==> src/rtl/alu_cmd_sequencer_if.sv <==
// Command, response and ALU-side signal bundle for alu_cmd_sequencer.
// slave is the sequencer's view; master is the view of whatever drives it.
interface alu_cmd_sequencer_if #(
  parameter int unsigned DEPTH = 4
);
  localparam int unsigned CW = $clog2(DEPTH) + 1;

  logic          cmd_valid;
  logic          cmd_ready;
  logic [2:0]    cmd_sel;
  logic [7:0]    cmd_a;
  logic [7:0]    cmd_b;
  logic          cmd_acc;
  logic          rsp_valid;
  logic          rsp_ready;
  logic [7:0]    rsp_data;
  logic          rsp_carry;
  logic          rsp_zero;
  logic          acc_clr;
  logic [7:0]    acc_out;
  logic [7:0]    alu_a;
  logic [7:0]    alu_b;
  logic [2:0]    alu_sel;
  logic [7:0]    alu_res;
  logic          alu_cy;
  logic          busy;
  logic [CW-1:0] cmd_count;

  modport slave (
    input  cmd_valid, cmd_sel, cmd_a, cmd_b, cmd_acc, rsp_ready, acc_clr, alu_res, alu_cy,
    output cmd_ready, rsp_valid, rsp_data, rsp_carry, rsp_zero, acc_out, alu_a, alu_b,
           alu_sel, busy, cmd_count
  );

  modport master (
    output cmd_valid, cmd_sel, cmd_a, cmd_b, cmd_acc, rsp_ready, acc_clr, alu_res, alu_cy,
    input  cmd_ready, rsp_valid, rsp_data, rsp_carry, rsp_zero, acc_out, alu_a, alu_b,
           alu_sel, busy, cmd_count
  );
endinterface

==> src/rtl/alu_cmd_sequencer.sv <==
// Buffers ALU commands in a FIFO, issues them one at a time through registered operands,
// captures result/flags into a valid/ready response and keeps a chaining accumulator.
module alu_cmd_sequencer #(
  parameter int unsigned DEPTH = 4,
  parameter int unsigned CW    = $clog2(DEPTH) + 1
) (
  input logic                clk,
  input logic                rst_n,
  alu_cmd_sequencer_if.slave bus
);
  localparam int unsigned AW = $clog2(DEPTH);

  typedef enum logic [1:0] {StIdle, StExec, StResp} state_e;

  typedef struct packed {
    logic [2:0] sel;
    logic [7:0] a;
    logic [7:0] b;
    logic       acc;
  } cmd_t;

  state_e        state_q, state_d;
  cmd_t          fifo_q [DEPTH];
  cmd_t          head;
  logic [AW-1:0] wr_ptr_q, rd_ptr_q;
  logic [CW-1:0] count_q;
  logic          full, empty, push, pop, capture;

  logic [7:0]    alu_a_q, alu_b_q, acc_q, rsp_data_q;
  logic [2:0]    alu_sel_q;
  logic          rsp_carry_q, rsp_zero_q;

  assign full  = (count_q == CW'(DEPTH));
  assign empty = (count_q == '0);
  assign head  = fifo_q[rd_ptr_q];
  assign push  = bus.cmd_valid & ~full;

  always_ff @(posedge clk) begin
    if (!rst_n) begin
      state_q <= StIdle;
    end else begin
      state_q <= state_d;
    end
  end

  always_comb begin
    state_d = state_q;
    unique case (state_q)
      StIdle:  if (!empty) state_d = StExec;
      StExec:  state_d = StResp;
      StResp:  if (bus.rsp_ready) state_d = empty ? StIdle : StExec;
      default: state_d = StIdle;
    endcase
  end

  // A pop always loads the ALU operand registers, so pop doubles as the issue strobe.
  always_comb begin
    pop     = 1'b0;
    capture = 1'b0;
    unique case (state_q)
      StIdle:  pop = ~empty;
      StExec:  capture = 1'b1;
      StResp:  pop = bus.rsp_ready & ~empty;
      default: ;
    endcase
  end

  always_ff @(posedge clk) begin
    if (push) begin
      fifo_q[wr_ptr_q] <= cmd_t'{sel: bus.cmd_sel, a: bus.cmd_a, b: bus.cmd_b, acc: bus.cmd_acc};
    end
  end

  always_ff @(posedge clk) begin
    if (!rst_n) begin
      wr_ptr_q    <= '0;
      rd_ptr_q    <= '0;
      count_q     <= '0;
      alu_a_q     <= '0;
      alu_b_q     <= '0;
      alu_sel_q   <= '0;
      acc_q       <= '0;
      rsp_data_q  <= '0;
      rsp_carry_q <= 1'b0;
      rsp_zero_q  <= 1'b0;
    end else begin
      if (push) wr_ptr_q <= wr_ptr_q + AW'(1);
      if (pop)  rd_ptr_q <= rd_ptr_q + AW'(1);
      count_q <= count_q + CW'(push) - CW'(pop);

      // acc_q is read before any same-edge clear or capture takes effect.
      if (pop) begin
        alu_a_q   <= head.acc ? acc_q : head.a;
        alu_b_q   <= head.b;
        alu_sel_q <= head.sel;
      end

      if (capture) begin
        rsp_data_q  <= bus.alu_res;
        rsp_carry_q <= bus.alu_cy;
        rsp_zero_q  <= (bus.alu_res == 8'h00);
      end

      if (bus.acc_clr) begin
        acc_q <= '0;
      end else if (capture) begin
        acc_q <= bus.alu_res;
      end
    end
  end

  assign bus.cmd_ready = ~full;
  assign bus.rsp_valid = (state_q == StResp);
  assign bus.rsp_data  = rsp_data_q;
  assign bus.rsp_carry = rsp_carry_q;
  assign bus.rsp_zero  = rsp_zero_q;
  assign bus.acc_out   = acc_q;
  assign bus.alu_a     = alu_a_q;
  assign bus.alu_b     = alu_b_q;
  assign bus.alu_sel   = alu_sel_q;
  assign bus.busy      = (state_q != StIdle) | ~empty;
  assign bus.cmd_count = count_q;
endmodule

==> src/flat_wrapper.sv <==
// flat-port wrapper written by rule: the top's interface ports become plain ports
module alu_cmd_sequencer_flat 
#(
  parameter int unsigned DEPTH = 4,
  parameter int unsigned CW    = $clog2(DEPTH) + 1
)
  (clk, rst_n, bus_cmd_valid, bus_cmd_sel, bus_cmd_a, bus_cmd_b, bus_cmd_acc, bus_rsp_ready, bus_acc_clr, bus_alu_res, bus_alu_cy, bus_cmd_ready, bus_rsp_valid, bus_rsp_data, bus_rsp_carry, bus_rsp_zero, bus_acc_out, bus_alu_a, bus_alu_b, bus_alu_sel, bus_busy, bus_cmd_count);
  alu_cmd_sequencer_if #(.DEPTH(DEPTH)) bus_i ();
  input logic clk;
  input logic rst_n;
  input wire logic [$bits(bus_i.cmd_valid)-1:0] bus_cmd_valid;
  input wire logic [$bits(bus_i.cmd_sel)-1:0] bus_cmd_sel;
  input wire logic [$bits(bus_i.cmd_a)-1:0] bus_cmd_a;
  input wire logic [$bits(bus_i.cmd_b)-1:0] bus_cmd_b;
  input wire logic [$bits(bus_i.cmd_acc)-1:0] bus_cmd_acc;
  input wire logic [$bits(bus_i.rsp_ready)-1:0] bus_rsp_ready;
  input wire logic [$bits(bus_i.acc_clr)-1:0] bus_acc_clr;
  input wire logic [$bits(bus_i.alu_res)-1:0] bus_alu_res;
  input wire logic [$bits(bus_i.alu_cy)-1:0] bus_alu_cy;
  output wire logic [$bits(bus_i.cmd_ready)-1:0] bus_cmd_ready;
  output wire logic [$bits(bus_i.rsp_valid)-1:0] bus_rsp_valid;
  output wire logic [$bits(bus_i.rsp_data)-1:0] bus_rsp_data;
  output wire logic [$bits(bus_i.rsp_carry)-1:0] bus_rsp_carry;
  output wire logic [$bits(bus_i.rsp_zero)-1:0] bus_rsp_zero;
  output wire logic [$bits(bus_i.acc_out)-1:0] bus_acc_out;
  output wire logic [$bits(bus_i.alu_a)-1:0] bus_alu_a;
  output wire logic [$bits(bus_i.alu_b)-1:0] bus_alu_b;
  output wire logic [$bits(bus_i.alu_sel)-1:0] bus_alu_sel;
  output wire logic [$bits(bus_i.busy)-1:0] bus_busy;
  output wire logic [$bits(bus_i.cmd_count)-1:0] bus_cmd_count;
  assign bus_i.cmd_valid = bus_cmd_valid;
  assign bus_i.cmd_sel = bus_cmd_sel;
  assign bus_i.cmd_a = bus_cmd_a;
  assign bus_i.cmd_b = bus_cmd_b;
  assign bus_i.cmd_acc = bus_cmd_acc;
  assign bus_i.rsp_ready = bus_rsp_ready;
  assign bus_i.acc_clr = bus_acc_clr;
  assign bus_i.alu_res = bus_alu_res;
  assign bus_i.alu_cy = bus_alu_cy;
  assign bus_cmd_ready = bus_i.cmd_ready;
  assign bus_rsp_valid = bus_i.rsp_valid;
  assign bus_rsp_data = bus_i.rsp_data;
  assign bus_rsp_carry = bus_i.rsp_carry;
  assign bus_rsp_zero = bus_i.rsp_zero;
  assign bus_acc_out = bus_i.acc_out;
  assign bus_alu_a = bus_i.alu_a;
  assign bus_alu_b = bus_i.alu_b;
  assign bus_alu_sel = bus_i.alu_sel;
  assign bus_busy = bus_i.busy;
  assign bus_cmd_count = bus_i.cmd_count;
  alu_cmd_sequencer #(.DEPTH(DEPTH), .CW(CW)) u_core (.clk(clk), .rst_n(rst_n), .bus(bus_i));
endmodule
==> config.mk <==
export PLATFORM = asap7
export DESIGN_NAME = alu_cmd_sequencer_flat
export DESIGN_NICKNAME = d
export VERILOG_FILES = /design/src/rtl/alu_cmd_sequencer_if.sv /design/src/rtl/alu_cmd_sequencer.sv /design/src/flat_wrapper.sv
export SDC_FILE = /design/constraint.sdc
export NUM_CORES = 1
export LEC_CHECK = 0
export ABC_AREA = 0
export BUFFER_PORTS_ARGS = -buffer_cell BUFx2_ASAP7_75t_R
export CAP_MARGIN = 20
export CORE_ASPECT_RATIO = 1.5
export CORE_MARGIN = 1
export CORE_UTILIZATION = 35
export CORNER = BC
export CTS_CLUSTER_DIAMETER = 30
export DETAILED_ROUTE_END_ITERATION = 8
export SLEW_MARGIN = 20
export SYNTH_ARGS = -nofsm -noshare
export SYNTH_HDL_FRONTEND = slang
export SYNTH_SLANG_ARGS = --single-unit
==> constraint.sdc <==
# times in ps, capacitances in fF
create_clock -name clk -period 620 [get_ports clk]
set_input_delay 0 -clock clk [delete_from_list [all_inputs] [get_ports clk]]
set_output_delay 0 -clock clk [all_outputs]
set_load 2 [all_outputs]
# Yosys cells after proc, flatten, opt, wreduce, memory -nomap -nowiden
# Memory sizes are Yosys's and may differ from the RTL's. A register that Yosys moved wholly into a read port is not among the register bits.
# Index checks and enable logic that the tools add are counted.
[op_classes]
addsub = 4
eq_ne = 5
mux = 11
bitwise = 6
reduce_logical = 6
[ops]
columns = ["cell", "count"]
rows = [
  ["zero test 8 bit", 1],
  ["two-way mux 2 bit", 4],
  ["two-way mux 8 bit", 1],
  ["one-hot mux 2 bit (3 select lines)", 1],
  ["adder 2 x 1 -> 2 bit (second input constant)", 2],
  ["two-way mux 1 bit", 4],
  ["!= test 2 bit (second input constant)", 2],
  ["adder 3 x 1 -> 3 bit", 1],
  ["equality test 3 bit (second input constant)", 1],
  ["zero test 3 bit", 1],
  ["inverter 1 bit", 3],
  ["subtractor 3 x 1 -> 3 bit", 1],
  ["AND 1 bit", 2],
  ["equality test 2 x 1 -> 1 bit (second input constant)", 1],
  ["equality test 2 bit (second input constant)", 1],
  ["zero test 2 bit", 1],
  ["one-hot mux 1 bit (2 select lines)", 1],
  ["AND reduction 2 bit", 1],
  ["nonzero test 2 bit", 1],
  ["OR reduction 2 bit", 1],
  ["OR 1 bit", 1],
]
[word_totals]
reg_bits = 46
ramBits = 80
in_bits = 34
word_cells = 44
n_memories = 1
[memory_table]
columns = ["name", "words", "width", "read_ports", "rd_ports_with_merged_regs", "wr", "line_no", "rtl"]
rows = [
  ["u_core.fifo_q", 4, 20, 1, 1, 1, "alu_cmd_sequencer.sv:23", "cmd_t fifo_q [DEPTH];"],
]

# Depth between registers and ports, before layout
[logic_depth]
depth_word = 6
depth_mapped = 8
ltp_nobuf = 8

# Worst setup path after synthesis
# Ideal clock, no wire load.
[synth_path]
path_kind = "reg2reg"
from = "register u_core.count_q[1] (netlist: u_core.bus.cmd_count[1])"
to = "register u_core.count_q[2] (netlist: u_core.bus.cmd_count[2])"
setup_ps = 15.0
arrival_ps = 189.9
setup_slack_ps = 415.1
path_stages_with_launch = 8
path_buffers = 1
synth_period_minus_slack_ps = 204.9
cell_sequence = "DFFHQNx1 -> BUFx4f -> AND3x4 -> OR3x1 -> FAx1 -> XNOR2x2 -> XNOR2x2 -> AND2x2"
[synth_via]
elab_chain_len = 5
elab_cells_between_ends = 9
[synth_rtl]
columns = ["element", "line_no", "rtl"]
rows = [
  ["from (decl)", "alu_cmd_sequencer.sv:26", "logic [CW-1:0] count_q;"],
  ["from (signal assigned)", "alu_cmd_sequencer.sv:89", "count_q <= count_q + CW'(push) - CW'(pop);"],
  ["equality test 3 bit / zero test 3 bit (equally long branches)", "alu_cmd_sequencer.sv:33, alu_cmd_sequencer.sv:34", ""],
  ["inverter 1 bit (on tied branches)", "alu_cmd_sequencer.sv:36, alu_cmd_sequencer.sv:61, alu_cmd_sequencer.sv:63", ""],
  ["AND 1 bit (on tied branches)", "alu_cmd_sequencer.sv:36, alu_cmd_sequencer.sv:63", ""],
  ["adder 3 x 1 -> 3 bit / one-hot mux 1 bit (2 select lines) (equally long branches)", "alu_cmd_sequencer.sv:89, alu_cmd_sequencer.sv:60", ""],
  ["subtractor 3 x 1 -> 3 bit *", "alu_cmd_sequencer.sv:89", ""],
]
# Every way passes the cells marked *; elsewhere a longest branch is shown, timed or not.
# A chain may end at the register's enable or synchronous reset.

==> summary.txt <==
Floorplanning
  – Die W: 14.7 µm
  – Die Y: 21.0 µm
  – Core footprint: 239 µm²
  – Starting Density: 35.3%
  – Row cnt: 70
  – Num ports: 77
  – Die area: 308 µm²

Timing
  – Final Hold Fails: 2
  – Slew Limit Headroom: 49.3%
  – Fin. max-slew vios: 0
  – Fin worst setup slack: 334 ps
  – Setup TNS: 0 ps
  – Final setup violation count: 0
  – Least-Margin Pin Slew: 162 ps
  – Crit path time final: 286 ps
  – Clock skew: 3.57 ps
  – RSZ-0062 raised after global routing: false
  – Final Cycle Share: 46.1%
  – Max Clk Rate: 3500 MHz
  – Fin Hold WS: -1.04 ps

Logic synthesis
  – Syn nets: 702
  – Seq/Total Area, Yosys: 44.3%
  – Post-synthesis register bit count: 128
  – Mean post-synth cell area: 0.126 µm²
  – Yosys warning count: 1
  – Synthesized area: 84.3 µm²
  – Post-Synthesis Cells: 667
  – Synth unique cells: 28

Placement
  – RePlAce Congestion: 0.532
  – Detailed placement HPWL: 1.24 mm
  – DP Worst Slack: 340 ps
  – Port Buffers: 76

Clock tree
  – H-tree Lvls: 4
  – CTS Buf Count: 17
  – Clk pin slew, worst setup/hold paths: 11 ps
  – Post-CTS sizing: 0
  – TritonCTS clock tree: done
  – Clk sinks: 128
  – Maximum buffer depth of the clock tree: 2
  – CTS root buffer: BUFx4
  – Later-pin clock latency in the skew report: 62 ps
  – Setup bufs post-CTS: 0

Outcome
  – Failing checks: negative hold slack
  – Status: complete, but fails checks

Drt
  – Remaining routing DRC violations: 0
  – Drt pass-1 iters: 4
  – Wire per inst: 1.94 µm
  – DR iter-0 viols: 162
  – Vias per std cell: 6.51
  – Via count: 6,596
  – Routed Antenna Nets: 0
  – Routed wire length: 1.96 mm

Layout
  – Antenna cells: 0
  – Commonest non-fill, non-tap cell in the layout: BUFx2
  – Count of nets after finishing: 895
  – Most frequent cells in the layout: 226 x BUFx2, 126 x DFFHQNx1, 110 x INVx1
  – Share of cells above drive strength 1: 43.1%
  – Final core utilization: 45.1%
  – Area grow syn2layout: 27.7%

Worst setup path
  – Crit path launch type: flip-flop
  – Worst Setup End Kind: flip-flop
  – Required time worst endpoint: 678 ps
  – Worst Path Max Fanout: 43
  – WS Path Type: reg2reg
  – Data arrival, critical path: 344 ps

Pwr
  – Internal: 1.25 mW
  – Pwr/cell area: 16,700 mW/mm²
  – Switching pwr: 0.549 mW
  – Maximum vdd drop: 3.97 mV
  – Switching Fraction: 30.5%
  – Logic gate share of total power: 38.3%
  – Leakage: 64.9 nW
  – Clock Power Share: 25.4%
  – Power share of the sequential group: 36.3%

GRT
  – GRT Overall Usage: 7.91%
  – Vias in the first global route: 6,106
  – Largest net degree at the start of global routing: 63
  – Total gr overflow: 0
  – First-pass GRT wire length: 3.03 mm

Flow run
  – Number of max-cap violations: 0

Min path
  – HP Class: in2reg
  – Hold wc startpoint: rst_n
cell usage after synthesis, drive strengths merged:
cell | instances | area, µm²
AND2 | 9 | 0.846
AND3 | 62 | 5.54
AO21 | 79 | 6.91
AO211 | 3 | 0.700
AO221 | 9 | 1.31
AOI21 | 22 | 2.57
BUF | 54 | 4.58
DFFHQN | 128 | 37.3
FA | 1 | 0.204
INV | 110 | 4.81
NAND2 | 46 | 4.02
NOR2 | 4 | 0.350
NOR3 | 1 | 0.160
OA21 | 20 | 2.04
OA211 | 77 | 8.98
OAI21 | 2 | 0.233
OR2 | 1 | 0.0875
OR3 | 34 | 2.97
OR4 | 1 | 0.102
OR5 | 1 | 0.117
XNOR2 | 2 | 0.321
XOR2 | 1 | 0.160
critical path, stage by stage, from the launching register on:
cell	delay, ps
DFFHQNx2	85
BUFx3	56
AND2x2	32
AO211x2	24
OA211x2	30
AO221x1	22
kinds of logic after synthesis:
family          share of synthesized area [%]
flops                                    44.3
xor+xnor                                0.570
buf+inv                                  11.1
fa+ha+maj                               0.242
simple gates                             16.8
compound gates                           27.0
final cells by class:
cell class              instances  area, µm²
repair buffers                228       16.7
multi-input cells             375       37.6
fillers                      1245        131
inverters                     110       4.81
clock inverters                 5      0.423
flip-flops and latches        128       37.4
well taps                     140       4.08
clock buffers                  27       6.72
layer usage:
layer | track usage [%] | wire length (µm) | vias to the layer above
M7 | 0 | 0 | -
M5 | 2.49 | 54 | 2
M6 | 0 | 0 | 0
M2 | 15.5 | 715 | 3605
M3 | 17.8 | 1050 | 294
M1 | - | - | 2644
M4 | 2.33 | 136 | 51
state kept, by name (all words and copies together) (netlist names), named ones only:
signal,flops
u_core.wr_ptr_q,2
u_core.fifo_q,80
u_core.bus.acc_out,8
u_core.bus.cmd_count,3
u_core.bus.rsp_carry,1
u_core.bus.rsp_data,8
u_core.bus.alu_b,8
u_core.bus.alu_a,8
u_core.state_q,2
u_core.rd_ptr_q,2
u_core.bus.alu_sel,3
u_core.bus.rsp_zero,1
worst paths after layout:
path                         endpoint  slack (ps)  cells past startpoint
hold / removal     u_core.rd_ptr_q[0]          -1                      3
setup reg to reg  u_core.bus.alu_a[5]         334                      5
setup / recovery  u_core.bus.alu_a[5]         334                      5
hold reg to reg   u_core.fifo_q[2][5]          45                      2
power by group through the flow:
stage / clock (mW) / combinational (mW) / sequential, mW
floorplan: 0 / 0.598 / 0.635
global placement: 0 / 0.638 / 0.666
detailed placement: 0 / 0.642 / 0.666
CTS: 0.461 / 0.693 / 0.656
global route: 0.472 / 0.724 / 0.663
finish: 0.458 / 0.690 / 0.655
metrics by stage:
step	hold slack, ps	cell area, µm²	total power, mW	std cells
finish	-1.04	108	1.80	1013
global route	0.438	108	1.86	1013
CTS	0.0194	108	1.81	1012
detailed placement	20.1	89.6	1.31	831
global placement	19.9	89.6	1.30	831
floorplan	3.58	84.3	1.23	667
timing repair:
item / CTS / global route
endpoints found under the hold margin: 105 / 1
hold buffers: 149 / 1
endpoints found under the setup margin: 0 / 0
Note: power is estimated with default switching activity, not from simulation.
